===== src/rtl/conv_output_collector_pkg.sv =====
// conv_output_collector_pkg: output-map geometry helpers and bank state type
package conv_output_collector_pkg;

   typedef enum logic [1:0] {
      BANK_EMPTY,
      BANK_FILLING,
      BANK_FULL,
      BANK_DRAINING
   } bank_state_t;

   function automatic int clog2_min1(input int n);
      int w;
      w = 1;
      while ((1 << w) < n) w++;
      return w;
   endfunction

   function automatic int out_size(input int image, input int filter, input int stride);
      return (image - filter) / stride + 1;
   endfunction

   function automatic int map_words(input int image, input int filter, input int stride);
      return out_size(image, filter, stride) * out_size(image, filter, stride);
   endfunction

endpackage


===== src/rtl/collector_bank_ram.sv =====
// collector_bank_ram: two-bank simple dual-port storage, bank selected by address MSB
module collector_bank_ram
   import conv_output_collector_pkg::*;
#(
   parameter int WORDS = 36,
   parameter int AW    = 6,
   parameter int DW    = 16
) (
   input  logic          clk,
   input  logic          wr_en,
   input  logic [AW:0]   wr_addr,
   input  logic [DW-1:0] wr_data,
   input  logic          rd_en,
   input  logic [AW:0]   rd_addr,
   output logic [DW-1:0] rd_data
);
   localparam int DEPTH = 2 * WORDS;
   localparam int IW    = clog2_min1(DEPTH);

   logic [DW-1:0] mem [DEPTH];
   logic [DW-1:0] rd_data_q;

   function automatic logic [IW-1:0] row(input logic [AW:0] a);
      return a[AW] ? IW'(WORDS) + IW'(a[AW-1:0]) : IW'(a[AW-1:0]);
   endfunction

   // single write port and registered read port on independent addresses
   always_ff @(posedge clk) begin
      if (wr_en) mem[row(wr_addr)] <= wr_data;
      if (rd_en) rd_data_q <= mem[row(rd_addr)];
   end

   assign rd_data = rd_data_q;

endmodule


===== src/rtl/conv_output_collector.sv =====
// conv_output_collector: ping-pong collector of window results with bubble-free streaming readback
module conv_output_collector
   import conv_output_collector_pkg::*;
#(
   parameter int FILTER_SIZE = 3,
   parameter int IMAGE_SIZE  = 8,
   parameter int STRIDE      = 1,
   parameter int DATA_WIDTH  = 16
) (
   input  logic                  clk,
   input  logic                  rst_n,
   input  logic                  in_valid,
   input  logic [DATA_WIDTH-1:0] in_data,
   output logic                  out_valid,
   input  logic                  out_ready,
   output logic [DATA_WIDTH-1:0] out_data,
   output logic                  out_last,
   output logic                  frame_done,
   output logic                  overflow
);
   localparam int            MAP_WORDS = map_words(IMAGE_SIZE, FILTER_SIZE, STRIDE);
   localparam int            AW        = clog2_min1(MAP_WORDS);
   localparam logic [AW-1:0] LAST_ADDR = AW'(MAP_WORDS - 1);

   bank_state_t           st_q [2];
   bank_state_t           st_d [2];
   logic                  fill_bank_q, fill_bank_d, drain_bank_q, drain_bank_d;
   logic [AW-1:0]         wr_addr_q, wr_addr_d, rd_addr_q, rd_addr_d;
   logic                  rd_all_q, rd_all_d, rd_vld_q, rd_vld_d, rd_last_q, rd_last_d;
   logic                  out_valid_q, out_valid_d, out_last_q, out_last_d;
   logic                  sk_valid_q, sk_valid_d, sk_last_q, sk_last_d;
   logic [DATA_WIDTH-1:0] out_data_q, out_data_d, sk_data_q, sk_data_d, rd_data;
   logic                  frame_done_q, frame_done_d, overflow_q, overflow_d;
   logic                  wr_en, rd_en, pop, fill_open, drain_want;
   logic [1:0]            occ;

   collector_bank_ram #(
      .WORDS(MAP_WORDS),
      .AW   (AW),
      .DW   (DATA_WIDTH)
   ) u_ram (
      .clk    (clk),
      .wr_en  (wr_en),
      .wr_addr({fill_bank_q, wr_addr_q}),
      .wr_data(in_data),
      .rd_en  (rd_en),
      .rd_addr({drain_bank_q, rd_addr_q}),
      .rd_data(rd_data)
   );

   // fill side, read issue with credit limit of two words past the RAM, and output/skid stage
   always_comb begin
      st_d         = st_q;
      fill_bank_d  = fill_bank_q;
      drain_bank_d = drain_bank_q;
      wr_addr_d    = wr_addr_q;
      rd_addr_d    = rd_addr_q;
      rd_all_d     = rd_all_q;
      out_valid_d  = out_valid_q;
      out_last_d   = out_last_q;
      out_data_d   = out_data_q;
      sk_valid_d   = sk_valid_q;
      sk_last_d    = sk_last_q;
      sk_data_d    = sk_data_q;
      pop          = out_valid_q & out_ready;
      fill_open    = st_q[fill_bank_q] == BANK_EMPTY || st_q[fill_bank_q] == BANK_FILLING;
      wr_en        = in_valid & fill_open;
      overflow_d   = overflow_q | (in_valid & ~fill_open);
      frame_done_d = wr_en && wr_addr_q == LAST_ADDR;
      if (wr_en) begin
         st_d[fill_bank_q] = frame_done_d ? BANK_FULL : BANK_FILLING;
         wr_addr_d         = frame_done_d ? '0 : wr_addr_q + AW'(1);
         fill_bank_d       = fill_bank_q ^ frame_done_d;
      end
      occ        = 2'(out_valid_q) + 2'(sk_valid_q) + 2'(rd_vld_q);
      drain_want = st_q[drain_bank_q] == BANK_FULL ||
                   (st_q[drain_bank_q] == BANK_DRAINING && !rd_all_q);
      rd_en      = drain_want && (occ - 2'(pop)) < 2'd2;
      rd_vld_d   = rd_en;
      rd_last_d  = rd_en && rd_addr_q == LAST_ADDR;
      if (rd_en) begin
         st_d[drain_bank_q] = BANK_DRAINING;
         rd_addr_d          = rd_last_d ? '0 : rd_addr_q + AW'(1);
         rd_all_d           = rd_last_d;
      end
      if (!out_valid_q || pop) begin
         out_valid_d = sk_valid_q | rd_vld_q;
         out_data_d  = sk_valid_q ? sk_data_q : rd_vld_q ? rd_data : out_data_q;
         out_last_d  = sk_valid_q ? sk_last_q : rd_last_q;
         sk_valid_d  = sk_valid_q & rd_vld_q;
         sk_data_d   = (sk_valid_q & rd_vld_q) ? rd_data : sk_data_q;
         sk_last_d   = sk_valid_q & rd_last_q;
      end else if (rd_vld_q) begin
         sk_valid_d = 1'b1;
         sk_data_d  = rd_data;
         sk_last_d  = rd_last_q;
      end
      if (pop && out_last_q) begin
         st_d[drain_bank_q] = BANK_EMPTY;
         drain_bank_d       = ~drain_bank_q;
         rd_all_d           = 1'b0;
      end
   end

   // state registers, all cleared asynchronously
   always_ff @(posedge clk or negedge rst_n) begin
      if (!rst_n) begin
         st_q         <= '{BANK_EMPTY, BANK_EMPTY};
         fill_bank_q  <= 1'b0;
         drain_bank_q <= 1'b0;
         wr_addr_q    <= '0;
         rd_addr_q    <= '0;
         rd_all_q     <= 1'b0;
         rd_vld_q     <= 1'b0;
         rd_last_q    <= 1'b0;
         out_valid_q  <= 1'b0;
         out_last_q   <= 1'b0;
         out_data_q   <= '0;
         sk_valid_q   <= 1'b0;
         sk_last_q    <= 1'b0;
         sk_data_q    <= '0;
         frame_done_q <= 1'b0;
         overflow_q   <= 1'b0;
      end else begin
         st_q         <= st_d;
         fill_bank_q  <= fill_bank_d;
         drain_bank_q <= drain_bank_d;
         wr_addr_q    <= wr_addr_d;
         rd_addr_q    <= rd_addr_d;
         rd_all_q     <= rd_all_d;
         rd_vld_q     <= rd_vld_d;
         rd_last_q    <= rd_last_d;
         out_valid_q  <= out_valid_d;
         out_last_q   <= out_last_d;
         out_data_q   <= out_data_d;
         sk_valid_q   <= sk_valid_d;
         sk_last_q    <= sk_last_d;
         sk_data_q    <= sk_data_d;
         frame_done_q <= frame_done_d;
         overflow_q   <= overflow_d;
      end
   end

   assign out_valid  = out_valid_q;
   assign out_data   = out_data_q;
   assign out_last   = out_last_q;
   assign frame_done = frame_done_q;
   assign overflow   = overflow_q;

endmodule


===== config.mk =====
export PLATFORM = ihp-sg13g2
export DESIGN_NAME = conv_output_collector
export DESIGN_NICKNAME = d
export VERILOG_FILES = /design/src/rtl/conv_output_collector_pkg.sv /design/src/rtl/collector_bank_ram.sv /design/src/rtl/conv_output_collector.sv
export SDC_FILE = /design/constraint.sdc
export NUM_CORES = 1
export LEC_CHECK = 0
export BUFFER_PORTS_ARGS = -buffer_cell sg13g2_buf_2
export CAP_MARGIN = 0
export CORE_MARGIN = 25
export CORE_UTILIZATION = 50
export DETAILED_ROUTE_END_ITERATION = 6
export PLACE_DENSITY = 0.74
export SYNTH_ARGS = -nofsm -noshare
export SYNTH_HDL_FRONTEND = slang
export SYNTH_SLANG_ARGS = --single-unit
export TNS_END_PERCENT = 5

===== constraint.sdc =====
create_clock -name clk -period 3.77 [get_ports clk]
set_input_delay 0.377 -clock clk [delete_from_list [all_inputs] [get_ports clk]]
set_output_delay 0.377 -clock clk [all_outputs]
set_load 0.02 [all_outputs]

-- Word-level counts from Yosys, hierarchy flattened
Memories as Yosys holds them, arrays and structs flattened. A register that Yosys moved wholly into a read port is not among the register bits.
Index checks and enable logic that the tools add are counted.
- equal/unequal tests: 6
- multiplexer cells: 32
- add/subtract/negate cells: 7
- order comparisons: 5
- bitwise operators: 15
- reductions and logical operators: 18
- operators by type and width (operator ; number):
    $mux W16 ; 4
    $mux W2 ; 9
    $add A6 B6 Y7 const A ; 2
    $mux W7 ; 2
    $add A6 B1 Y6 const B ; 2
    $eq A6 B6 Y1 const B ; 2
    $mux W4 ; 3
    $mux W6 ; 2
    $mux W1 ; 9
    $logic_and A1 B1 Y1 ; 7
    $reduce_bool A2 Y1 ; 3
    $and A1 B1 Y1 ; 5
    $and A4 B4 Y4 ; 1
    $bwmux W4 ; 1
    $demux W2 S1 ; 2
    $eq A2 B2 Y1 const B ; 2
    $ge A2 B2 Y1 const B ; 2
    $lt A2 B1 Y1 const B ; 2
    $not A1 Y2 ; 2
    $not A4 Y4 ; 1
    $or A4 B4 Y4 ; 1
    $reduce_and A2 Y1 ; 2
    $logic_or A1 B1 Y1 ; 3
    $add A1 B1 Y2 ; 1
    other kinds (10) ; 13
- bits of input ports: 20
- memories: 1
- output and inout bits: 20
- bits in registers: 59
- bits in writable memories: 1152
- memories (name ; words ; width ; rd ports ; clocked after Yosys merged registers in ; write ports ; RTL line ; source):
    u_ram.mem ; 72 ; 16 ; 1 ; 1 ; 1 ; collector_bank_ram.sv:20 ; logic [DW-1:0] mem [DEPTH];

-- Longest topological paths before layout
Gate-level depths: netlist (run 1).
- word-level depth: 15
- gate-level depth with buffers: 12
- depth with buffers taken out: 7

-- Modules after synthesis
A second synthesis (run 1) with hierarchy kept.
- cells, all modules: 4527
- area total of the unflattened synthesis: 107737.1 µm²
- modules (own cells, without submodules) (module ; area an instance (µm²) ; cells an instance ; sequential area each (µm²) ; instances):
    collector_bank_ram ; 103003.5 ; 4286 ; 57218.9 ; 1
    conv_output_collector ; 4733.7 ; 241 ; 2890.3 ; 1

-- Least setup slack after synthesis (run 1)
OpenSTA, ideal clock, no wires.
- path kind: reg2reg
- start point: register fill_bank_q
- end point: memory u_ram.mem[47][10]
- setup slack: 2.259 ns
- setup time: 0.122 ns
- required time: 3.648 ns
- cell stages (with the launch flop): 13
- data arrival time: 1.389 ns
- cells stage by stage: dfrbpq_1 -> buf_8 -> mux2_2 -> nor2_2 -> and3_1 -> buf_4 -> and2_1 -> buf_8 -> inv_2 -> nor2_1 -> buf_8 -> buf_16 -> mux2_1
- word-level cells in the longest chain between the ends: 9
- ends and longest elaborated chain (what ; RTL line ; source):
    from (decl) ; conv_output_collector.sv:27 ; logic fill_bank_q, fill_bank_d, drain_bank_q, drain_bank_d;
    from (signal assigned) ; conv_output_collector.sv:126 ; fill_bank_q <= fill_bank_d;
    $not A1 Y2 (implied by the code) ; conv_output_collector.sv:66 ; fill_open = st_q[fill_bank_q] == BANK_EMPTY || st_q[fill_bank_q] == BANK_FILLING;
    $mux W2 (implied by the code) (3 in series) ; conv_output_collector.sv:66 ;
    $eq A2 B1 Y1 or $logic_not A2 Y1 (tied branches) ; conv_output_collector.sv:66 ;
    $logic_or A1 B1 Y1 ; conv_output_collector.sv:66 ;
    $and A1 B1 Y1 ; conv_output_collector.sv:67 ; wr_en = in_valid & fill_open;
    $mux W1 ; collector_bank_ram.sv:29 ; if (wr_en) mem[row(wr_addr)] <= wr_data;
    $mux W1 (implied by the code) ; collector_bank_ram.sv:29 ;
    to (decl) ; collector_bank_ram.sv:20 ;
Several ways; a longest one is shown, not always the timed one. The select of a mux whose other input is x is not followed.

-- Final worst setup path (run 1)
- start point: register rd_addr_q[2]
- end point: register u_ram.rd_data_q[0], in the netlist u_ram.rd_data[0], read port of u_ram.mem
- word-level cells in the longest chain between the ends: 2
- ends and longest elaborated chain (what ; RTL line ; source):
    from (decl) ; conv_output_collector.sv:28 ; logic [AW-1:0] wr_addr_q, wr_addr_d, rd_addr_q, rd_addr_d;
    from (signal assigned) ; conv_output_collector.sv:129 ; rd_addr_q <= rd_addr_d;
    $add A6 B6 Y7 ; collector_bank_ram.sv:24 ; return a[AW] ? IW'(WORDS) + IW'(a[AW-1:0]) : IW'(a[AW-1:0]);
    $mux W7 * ; collector_bank_ram.sv:24 ;
    to (decl) ; collector_bank_ram.sv:21 ; logic [DW-1:0] rd_data_q;
Every way passes the cells marked *; elsewhere a longest branch is shown, timed or not.
A chain may end at the register's enable or synchronous reset.

==> results of run 1 <==
per-layer routing:
metal / GRT usage / vias up
Metal3: 0.178 / 926
Metal2: 0.248 / 17200
Metal4: 0.00806 / 26
Metal5: 0.000293 / -
Metal1: - / 17900
power breakdown:
group / switching (uW) / internal (uW)
sequential: 1190 / 21900
clock: 4040 / 8100
combinational: 5970 / 6510
cell type report:
class                      instances  area, um^2  share of cell area
clock buffer                     210        9530              0.0775
sequential                      1227       60100               0.489
timing repair buffer             589        4420              0.0359
multi-input combinational       2391       40300               0.328
tie                             1168        8480              0.0689
antenna                            1        5.44           0.0000443
inverter                          25         143             0.00117
through the flow:
step                cells   util
global placement     5400  0.537
global route         5610  0.582
CTS                  5610  0.582
detailed placement   5400  0.537
finish               5611  0.582
floorplan            5286      -
state kept, by name (all words and copies together), names as in the netlist:
register / flops
wr_addr_q: 6
out_data: 16
rd_addr_q: 6
sk_last_q: 1
overflow: 1
sk_valid_q: 1
u_ram.mem: 1152
out_valid: 1
rd_all_q: 1
rd_vld_q: 1
drain_bank_q: 1
fill_bank_q: 1
frame_done: 1
rd_last_q: 1
out_last: 1
u_ram.rd_data: 16
st_q: 4
sk_data_q: 16
kinds of logic (layout without fill, tap and decap cells):
kind of cell    count (synthesis)  after routing  synth area share
compound gates                274            274            0.0260
flops                        1227           1227             0.562
mux                          1579           1579             0.306
other cells                     1           1169         0.0000679
simple gates                  515            515            0.0419
xor+xnor                       23             23           0.00312
buf+inv                       500            824            0.0611
how the worst max path moves through the flow:
stage,startpoint,end,slack (ns),cells past startpoint
2_1_floorplan,fill_bank_q,u_ram.mem[47][10],2.26,12
3_3_place_gp,drain_bank_q,u_ram.rd_data[0],1.01,11
3_5_place_dp,rd_addr_q[2],u_ram.rd_data[0],0.95,11
4_1_cts,rd_addr_q[2],u_ram.rd_data[0],0.93,11
5_1_grt,rd_addr_q[2],u_ram.rd_data[0],0.77,11
6_report,rd_addr_q[2],u_ram.rd_data[0],0.87,11
cells in the final DEF, fill, tap and decap left out, drive strengths merged, types with 44 or more instances in the layout:
cell    netlist  final
mux2       1377   1377
dfrbpq     1227   1227
tiehi         1   1168
buf         475    799
mux4        202    202
nand2       141    141
nor2        114    114
a22oi        91     91
a21oi        81     81
o21ai        75     75
nand3        44     44
nor3         44     44
worst reg2reg max path, stage delays in order (launching register included):
cell and delay [ns]:
dfrbpq_1 0.27, buf_1 0.21, xor2_1 0.33, buf_2 0.27, buf_1 0.26, buf_1 0.28, mux4_1 0.21, mux2_1 0.17
nand3b_1 0.07, nand4_1 0.13, a221oi_1 0.41, a22oi_1 0.15
==> impl_results.rst, run 1 <==
.. list-table::
   :header-rows: 1

   * - Metric
     - Value
   * - Post-synthesis to final-layout area growth
     - 15.0%
   * - Detailed-router iteration count before antenna repair
     - 7
   * - First-pass GRT wire length
     - 321 mm
   * - Clock latency reported for the late side of the worst-skew pair
     - roughly 0.42 ns
   * - CP Cell Sequence
     - buf_1 > xor2_1 > buf_2 > buf_1 > buf_1 > mux4_1 > mux2_1 > nand3b_1 > nand4_1 > a221oi_1 > a22oi_1
   * - Final standard cell area without fillers
     - 0.123 mm^2
   * - Reg-to-reg startpoint
     - rd_addr_q[2]
   * - Setup fix buffers added after clock tree synthesis
     - 0
   * - Leading cell types by total area after synthesis
     - dfrbpq_1 (56%), mux2_1 (23%), mux4_1 (7.2%)
   * - Gate family responsible for the most delay along the worst path
     - buffers and inverters
   * - Worst hold slack across all endpoints
     - 0.179 ns
   * - Post-layout nets
     - roughly 5,600
   * - Final ANT Viol Nets
     - 0
   * - Leak
     - 6.41 uW
   * - Number of maximum-capacitance violations
     - 0
   * - Post-CTS sizing
     - 0
   * - Post-synthesis cell count
     - 4,119
   * - Period Utilization, post-route
     - 0.769
   * - Initial antenna violation count
     - 2
   * - Tap Count
     - 0
   * - Flop-to-flop setup slack
     - 0.87 ns
   * - Number of fill cells
     - around 10,000
   * - Largest stage delay on the critical path
     - ~0.41 ns
   * - Least setup slack across all paths after layout
     - 0.872 ns
   * - Weighted congestion reported at the end of routability-driven placement
     - between 0.5 and 0.6
   * - Startpoint types
     - flip-flop
   * - Detailed-route wire length per cell
     - 39.8 um
   * - Count of boundary I/O pins
     - 40
   * - Routed Wire Length
     - 223 mm
   * - Class of the tightest hold or removal check
     - in -> reg
   * - Outcome
     - finished, violations left
   * - Sum of negative setup slack
     - 0 ns
   * - Total gr overflow
     - 0
   * - Metal3 wire len
     - ~100 mm
   * - Half-perimeter wire length of the detailed placement result
     - between 150 and 200 mm
   * - Data required time of the critical path
     - 4.04 ns
   * - Number of buffers added on ports
     - 39
   * - Root Buffer Master
     - buf_16
   * - IR drop worst, VDD
     - around 7000 uV
   * - Maximum level of the CTS H-tree
     - 5
   * - Critical path buffers and inverters
     - 4
   * - Row count
     - 121
   * - Via count of the first global-routing pass
     - 38,200
   * - Worst Setup Path Type
     - reg -> reg
   * - Max-fanout violation count
     - 1
   * - Final setup violation count
     - 0
   * - Netlist area before placement
     - 0.107 mm^2
   * - Num CTS Buffers
     - 203
   * - Primary flip-flop cell chosen by synthesis mapping
     - dfrbpq_1
   * - Capturing element type of the critical path
     - flip-flop
   * - Residual DRC count
     - 0
   * - Metal2 wire length
     - 111 mm
   * - Most used standard cells in the synthesized netlist
     - mux2_1 (1,376), dfrbpq_1 (1,227), mux4_1 (202), buf_1 (161), nand2_1 (133)
   * - Setup repair after global routing missed its margin
     - false
   * - Die Y-Extent
     - 512 um
   * - Uppermost signal routing layer after detailed routing
     - Metal5
   * - Pwr dens
     - 388 mW/mm^2
   * - Initial drt markers
     - 2,157
   * - Standard cell with the maximum stage delay on the critical path
     - a221oi_1
   * - Fraction of post-synthesis cell area in the top cell type by area
     - 0.562
   * - Pwr Total
     - 47,700 uW
   * - Largest net degree at the start of global routing
     - 17
   * - Fin. max-slew vios
     - 0
   * - Final Critical Period
     - 2.90 ns
   * - Register bit total from synthesis
     - 1,227
   * - Warnings from Yosys
     - 1
   * - Avg Vias per Cell
     - roughly 6.4
   * - CTS max path bufs
     - 4
   * - Fraction of layout instances using a drive strength above 1
     - 0.0538
   * - Maximum clock rate
     - 345 MHz
   * - Total of hold buffers inserted after clock tree synthesis
     - 0
   * - Endpoints failing hold
     - 0
   * - Max-slew headroom
     - 0.564
   * - GRT Overall Usage
     - 0.107
   * - Crit path DAT
     - ~3.2 ns
   * - Hold Path Stages
     - 2
   * - Via count of the routed design
     - 36,000
   * - Biggest area consumer among synthesized cells
     - dfrbpq_1
   * - Clock Skew
     - 0.0107 ns
   * - Clock slew at the register clock pins of the worst setup and hold paths
     - 0.03 ns
   * - Placed Area
     - around 0.11 mm^2
   * - Most frequently used cell type in the post-synthesis netlist
     - mux2_1
   * - Reg-to-reg critical path endpoint
     - u_ram.rd_data[0]
   * - Library cell appearing most often on the critical path
     - buf_1
   * - Count of cell types in the netlist
     - 39
   * - Worst slew pin tran
     - roughly 1.1 ns
   * - Syn Area/Cell
     - roughly 26 um^2
   * - Initial Util
     - 0.506
   * - Width of the die
     - around 500 um
   * - Register area share after synthesis
     - 0.562
   * - Violations in the final reports
     - fanout limit
   * - Die ar.
     - 0.263 mm^2
   * - Place WS
     - around 0.95 ns
   * - Sink Count
     - 1,227
   * - TritonCTS clock tree
     - built
   * - Hold Startpoint
     - in_data[11]
   * - Worst-path fanout max
     - 8
   * - Count of cells along the worst register-to-register path
     - 11
   * - Worst min-delay path endpoint
     - u_ram.mem[66][11]
   * - Metal4 wire length
     - 10.0 mm
   * - Core box area
     - 0.211 mm^2
(Power assumes the default switching activity.)
==> run 2: changes to the inputs <==
Settings changed: ABC_AREA set to 1, PLACE_DENSITY 0.74 to 0.77.
Clock period 3.77 ns to 2.3 ns, I/O delays scaled along.
==> impl_results.rst, run 2 <==
.. list-table::
   :header-rows: 1

   * - Metric
     - Value
   * - Share of the synthesized area in compound gates (AO/OA/AOI/OAI)
     - 0.118
   * - Width of the die
     - 525 um
   * - GRT Overall Usage
     - 0.118
   * - Capturing element type of the critical path
     - flip-flop
   * - Detailed-router iteration count before antenna repair
     - 5
   * - Residual DRC count
     - 0
   * - Critical path buffers and inverters
     - 4
   * - Max-fanout violation count
     - 1
   * - Max-slew headroom
     - 0.764
   * - Reg-to-reg startpoint
     - rd_addr_q[2]
   * - Register bit total from synthesis
     - between 1,000 and 1,500
   * - Netlist area before placement
     - about 0.11 mm^2
   * - Final setup violation count
     - 0
   * - Worst hold slack across all endpoints
     - ~0.12 ns
   * - Standard cell with the maximum stage delay on the critical path
     - dfrbpq_1
   * - Metal4 wire length
     - roughly 16 mm
   * - Class of the tightest hold or removal check
     - in -> reg
   * - CTS max path bufs
     - 4
   * - Die ar.
     - 0.276 mm^2
   * - Via count of the routed design
     - 52,700
   * - Most frequently used cell type in the post-synthesis netlist
     - nand2_1
   * - Pwr dens
     - a little over 600 mW/mm^2
   * - Biggest area consumer among synthesized cells
     - dfrbpq_1
   * - Clock latency reported for the late side of the worst-skew pair
     - 0.42 ns
   * - Data required time of the critical path
     - 2.59 ns
   * - Area of the multi-input gates
     - 0.0412 mm^2
   * - Placed Cells incl. Taps
     - 8,515
   * - Post-synthesis cell count
     - 6,957
   * - Initial drt markers
     - 3,738
   * - Largest family of logic cells by synthesized area
     - simple AND/OR/NAND/NOR gates
   * - Num CTS Buffers
     - 203
   * - IR drop worst, VDD
     - 25,100 uV
   * - CP Cell Sequence
     - nand2_1 > inv_1 > nor2_1 > a21oi_1 > buf_2 > buf_1 > buf_1 > nand3_1 > nand3_1 > nand3_1 > nand2_1 > nand2_1 > a21oi_1
   * - Most used standard cells in the synthesized netlist
     - nand2_1 (1,549), dfrbpq_1 (1,227), o21ai_1 (1,197), nand3_1 (718), nand2b_1 (389)
   * - Warnings from Yosys
     - 1
   * - Final Critical Period
     - 2.16 ns
   * - TritonCTS clock tree
     - built
   * - Root Buffer Master
     - buf_16
   * - Startpoint types
     - flip-flop
   * - Area fraction in and, or, nand and nor cells after synthesis
     - 0.242
   * - Fraction of post-synthesis cell area in the top cell type by area
     - 0.532
   * - Register Area
     - 0.0601 mm^2
   * - Row count
     - 125
   * - First-pass GRT wire length
     - 382 mm
   * - End of the critical path
     - u_ram.rd_data[14]
   * - Most frequent standard cell in the layout excluding fill and tap cells
     - nand2_1
   * - Final ANT Viol Nets
     - 0
   * - Gate family responsible for the most delay along the worst path
     - simple AND/OR/NAND/NOR gates
   * - Metal3 wire len
     - between 100 and 150 mm
   * - Metal2 wire length
     - 121 mm
   * - Weighted congestion reported at the end of routability-driven placement
     - 0.516
   * - Crit path DAT
     - 2.46 ns
   * - Count of cell types in the netlist
     - 33
   * - Final non-filler cell total
     - approximately 8,700
   * - Setup fix buffers added after clock tree synthesis
     - 0
   * - Violations in the final reports
     - fanout limit
   * - Via count of the first global-routing pass
     - 51,200
   * - Outcome
     - finished, violations left
   * - Initial antenna violation count
     - 0
   * - Post-layout nets
     - roughly 8,700
   * - Most frequent cells in the layout
     - nand2_1 (1,549), dfrbpq_1 (1,226), o21ai_1 (1,197)
   * - Tap Count
     - 0
   * - Fraction of layout instances using a drive strength above 1
     - 0.0795
   * - ANT cells
     - 0
   * - Pwr Total
     - slightly below 80,000 uW
   * - Number of maximum-capacitance violations
     - 0
   * - Worst-path fanout max
     - 8
   * - Number of fill cells
     - ~12,000
   * - Fin. max-slew vios
     - 0
   * - Clock slew at the register clock pins of the worst setup and hold paths
     - ~0.020 ns
   * - Reg-to-reg critical path endpoint
     - u_ram.rd_data[14]
   * - Routed Wire Length
     - 259 mm
   * - Leading cell types by total area after synthesis
     - dfrbpq_1 (53%), nand2_1 (9.9%), o21ai_1 (9.6%)
   * - Setup crit start
     - rd_addr_q[2]
   * - Largest net degree at the start of global routing
     - 17
   * - Endpoints failing hold
     - 0
   * - Detailed-route wire length per cell
     - approximately 30 um
   * - Initial Util
     - 0.504
   * - Flop-to-flop setup slack
     - 0.14 ns
   * - Largest stage delay on the critical path
     - 0.29 ns
   * - Die Y-Extent
     - approximately 530 um
   * - Period Utilization, post-route
     - 0.941
   * - Primary flip-flop cell chosen by synthesis mapping
     - dfrbpq_1
   * - Syn Area/Cell
     - 16.2 um^2
   * - Maximum level of the CTS H-tree
     - 5
   * - Clock Skew
     - 0.0117 ns
   * - Multiplexer share of the synthesized area
     - 0.00273
   * - Maximum clock rate
     - ~460 MHz
   * - Avg Vias per Cell
     - 6.04
   * - Number of buffers added on ports
     - 39
   * - Worst slew pin tran
     - 0.592 ns
   * - Core box area
     - 0.224 mm^2
   * - Sink Count
     - around 1,200
   * - Register area share after synthesis
     - 0.532
   * - Half-perimeter wire length of the detailed placement result
     - 198 mm
   * - Total gr overflow
     - 0
   * - Count of boundary I/O pins
     - 40
   * - Total number of cells along the worst setup path
     - 13
   * - Setup repair after global routing missed its margin
     - true
   * - Worst Setup Path Type
     - reg -> reg
   * - Count of cells along the worst register-to-register path
     - 13
   * - Register with the most flip-flops
     - u_ram.mem
   * - Largest register FFs
     - between 1,000 and 1,500
   * - Fraction of synthesized cell area in xor and xnor cells
     - 0.00180
   * - Leak
     - 6.66 uW
   * - Post-synthesis to final-layout area growth
     - 14.6%
## run 2: changes by cell type in the layout (fill, tap and decap cells not counted), moves of 324 or more
cell      delta
nand2_1   +1416
mux2_1    -1359
o21ai_1   +1122
nand3_1    +674
nand2b_1   +366
buf_1      +324
## run 2: worst reg2reg max path, stage by stage, from the launching register on
cell	delay (ns)
dfrbpq_1	0.29
nand2_1	0.12
inv_1	0.05
nor2_1	0.05
a21oi_1	0.15
buf_2	0.25
buf_1	0.22
buf_1	0.12
nand3_1	0.19
nand3_1	0.11
nand3_1	0.26
nand2_1	0.09
nand2_1	0.07
a21oi_1	0.08
## run 2: repair_timing
| item | CTS | global route |
|---|---|---|
| hold buffers | 2 | 0 |
| endpoints found under the setup margin | 0 | 4 |
| endpoints found under the hold margin | 7 | 0 |
| resized for setup | 0 | 1 |
## run 2: final cells by class
class / instances / share of cell area
clock buffers: 210 / 0.0736
inverters: 227 / 0.0101
multi-input cells: 4811 / 0.318
flip-flops and latches: 1227 / 0.464
tie cells: 1168 / 0.0655
repair buffers: 1084 / 0.0683
## run 2: per-stage QoR
stage | util | setup WS (ns) | setup TNS, ns | instance area (um^2)
2_1_floorplan | - | 0.974 | 0 | 121000
3_3_place_gp | 0.534 | 0.233 | 0 | 120000
3_5_place_dp | 0.534 | 0.177 | 0 | 120000
4_1_cts | 0.577 | 0.140 | 0 | 129000
5_1_grt | 0.577 | -0.00409 | -0.00409 | 129000
6_report | 0.577 | 0.135 | 0 | 129000
## run 2: where the power goes
part | switching, uW | internal, uW
logic | 15700 | 7480
registers | 1640 | 34500
clock network | 6690 | 13300
total | 24000 | 55300
## run 2: cells by family after synthesis
family          Yosys count
buf+inv                 918
flops                  1227
other cells               1
mux                      17
xor+xnor                 14
compound gates         1456
simple gates           3324
## run 2: worst min path at each step
stage                        end               from  slack [ns]  cells after the start
2_1_floorplan  u_ram.mem[15][13]  u_ram.mem[15][13]        0.26                      2
3_3_place_gp    u_ram.mem[4][15]   u_ram.mem[4][15]        0.27                      2
3_5_place_dp   u_ram.mem[59][11]  u_ram.mem[59][11]        0.28                      2
4_1_cts         u_ram.mem[65][1]         in_data[1]        0.02                      3
5_1_grt         u_ram.mem[65][1]         in_data[1]        0.03                      3
6_report        u_ram.mem[65][1]         in_data[1]        0.12                      3
## run 2: layer usage
metal | part of all wire | vias up | track usage
Metal3 | 0.47 | 2140 | 0.201
Metal2 | 0.47 | 24500 | 0.272
Metal1 | - | 26000 | -
Metal5 | 0.0025 | - | 0.000233
Metal4 | 0.062 | 47 | 0.00607
==> run 3: changes to the inputs <==
Settings changed: RECOVER_POWER set to 50.
==> impl_results.rst, run 3 (same netlist as run 2, synthesis figures left out) <==
.. list-table::
   :header-rows: 1

   * - Metric
     - Value
   * - Clock latency reported for the late side of the worst-skew pair
     - between 0.4 and 0.5 ns
   * - Number of maximum-capacitance violations
     - 0
   * - Worst Setup Path Type
     - reg -> reg
   * - Final non-filler cell total
     - about 8,700
   * - Metal2 wire length
     - 121 mm
   * - Final design utilization
     - 0.576
   * - IR drop worst, VDD
     - 25,100 uV
   * - Final ANT Viol Nets
     - 0
   * - Sink Count
     - 1,227
   * - Metal3 wire len
     - 121 mm
   * - Placed Cells incl. Taps
     - 8,515
   * - Endpoints failing hold
     - 0
   * - Final Critical Period
     - 2.19 ns
   * - Width of the die
     - approximately 530 um
   * - Crit path DAT
     - 2.46 ns
   * - Die ar.
     - around 0.28 mm^2
   * - Metal4 wire length
     - 16.2 mm
   * - CTS max path bufs
     - 4
   * - Place WS
     - 0.177 ns
   * - Clock slew at the register clock pins of the worst setup and hold paths
     - 0.03 ns
   * - Placed Area
     - approximately 0.12 mm^2
   * - Outcome
     - finished, violations left
   * - Maximum clock rate
     - 457 MHz
   * - Setup fix buffers added after clock tree synthesis
     - 0
   * - Violations in the final reports
     - fanout limit
   * - Least setup slack across all paths after layout
     - 0.113 ns
   * - First-pass GRT wire length
     - 382 mm
   * - Initial antenna violation count
     - 0
   * - Clock Skew
     - 0.0100 ns
   * - Startpoint types
     - flip-flop
   * - Standard cell with the maximum stage delay on the critical path
     - nand2_1
   * - Worst hold slack across all endpoints
     - 0.121 ns
   * - Pwr dens
     - just over 600 mW/mm^2
   * - Worst slew pin tran
     - between 0.5 and 0.6 ns
   * - Initial drt markers
     - 3,649
   * - Via count of the first global-routing pass
     - 51,200
   * - Half-perimeter wire length of the detailed placement result
     - 198 mm
   * - Weighted congestion reported at the end of routability-driven placement
     - 0.516
   * - Largest register FFs
     - about 1,200
   * - Detailed-route wire length per cell
     - 29.6 um
   * - Avg Vias per Cell
     - 6.03
   * - Leak
     - 6.67 uW
   * - Data required time of the critical path
     - 2.58 ns
   * - Final setup violation count
     - 0
   * - TritonCTS clock tree
     - built
   * - Die Y-Extent
     - 525 um
   * - GRT Overall Usage
     - 0.118
   * - Routed Wire Length
     - between 200 and 300 mm
   * - Library cell appearing most often on the critical path
     - nor2_2
   * - Row count
     - 125
   * - Post-synthesis to final-layout area growth
     - 14.3%
   * - Worst-path fanout max
     - 8
   * - Setup repair after global routing missed its margin
     - true
   * - Number of buffers added on ports
     - 39
   * - Fraction of layout instances using a drive strength above 1
     - 0.0704
   * - ANT cells
     - 0
   * - Fin. max-slew vios
     - 0
   * - Tap Count
     - 0
   * - Root Buffer Master
     - buf_16
   * - Capturing element type of the critical path
     - flip-flop
   * - Total gr overflow
     - 0
   * - Maximum level of the CTS H-tree
     - 5
   * - Final standard cell area without fillers
     - 0.129 mm^2
   * - Residual DRC count
     - 0
   * - Detailed-router iteration count before antenna repair
     - 5
   * - Core box area
     - between 0.2 and 0.25 mm^2
   * - Initial Util
     - 0.504
   * - Max-slew headroom
     - 0.766
   * - Class of the tightest hold or removal check
     - in -> reg
   * - Count of boundary I/O pins
     - 40
   * - Register with the most flip-flops
     - u_ram.mem
   * - Largest stage delay on the critical path
     - ~0.35 ns
   * - Most frequent cells in the layout
     - nand2_1 (1,559), dfrbpq_1 (1,226), o21ai_1 (1,197)
   * - Period Utilization, post-route
     - 0.951
   * - Most frequent standard cell in the layout excluding fill and tap cells
     - nand2_1
   * - Post-layout nets
     - 8,742
   * - CP Cell Sequence
     - inv_16 > nand2_1 > nor2_1 > nor2_1 > nor2_2 > inv_4 > nor2_2 > inv_4 > nor2_2 > buf_2 > nand2_1 > buf_1 > o21ai_1
   * - Largest net degree at the start of global routing
     - 17
   * - Num CTS Buffers
     - 203
   * - Via count of the routed design
     - 52,600
   * - Max-fanout violation count
     - 1
-- run 3: worst max-delay path: cells and delay by family (launching register included) --
kind / cells / cell delay [ns]
and+or+nand+nor: 7 / 0.97
buffers and inverters: 5 / 0.65
DFF: 1 / 0.31
AOI/OAI and AO/OA: 1 / 0.13
-- run 3: final timing paths --
path                                   from                to  slack [ns]  cells after the start
setup reg to reg                fill_bank_q  u_ram.mem[43][2]        0.11                     13
min in group asynchronous             rst_n      sk_data_q[8]        0.53                      2
hold reg to reg            u_ram.mem[20][4]  u_ram.mem[20][4]        0.29                      2
max in group asynchronous             rst_n      wr_addr_q[2]        1.08                      4
setup / recovery                fill_bank_q  u_ram.mem[43][2]        0.11                     13
hold / removal                   in_data[1]  u_ram.mem[65][1]        0.12                      3
-- run 3: per-layer routing --
metal / track usage / share of wire
Metal2: 0.272 / 0.47
Metal3: 0.201 / 0.47
Metal4: 0.00607 / 0.063
Metal5: 0.000233 / 0.0019
-- run 3: stage by stage --
step	total power [uW]	setup TNS, ns
floorplan	50800	0
global placement	58400	0
detailed placement	58800	0
CTS	78700	0
global route	82300	-0.0113
finish	79300	0
-- run 3: area by class of cell --
type	count	area [um^2]
inverters	227	1300
multi-input cells	4811	41100
clock buffers	210	9530
tie cells	1168	8480
flip-flops and latches	1227	60100
fillers	11900	95100
repair buffers	1084	8640
-- run 3: repair_timing --
action | 4_1_cts | 5_1_grt
hold buffers | 2 | 0
hold endpoints to repair | 7 | 0
gates resized for setup | 0 | 1
endpoints found under the setup margin | 0 | 4
-- run 3: report_power, final --
group | switching [uW] | internal (uW)
sequential | 1630 | 34500
clock | 6680 | 13300
combinational | 15700 | 7440
total | 24000 | 55200
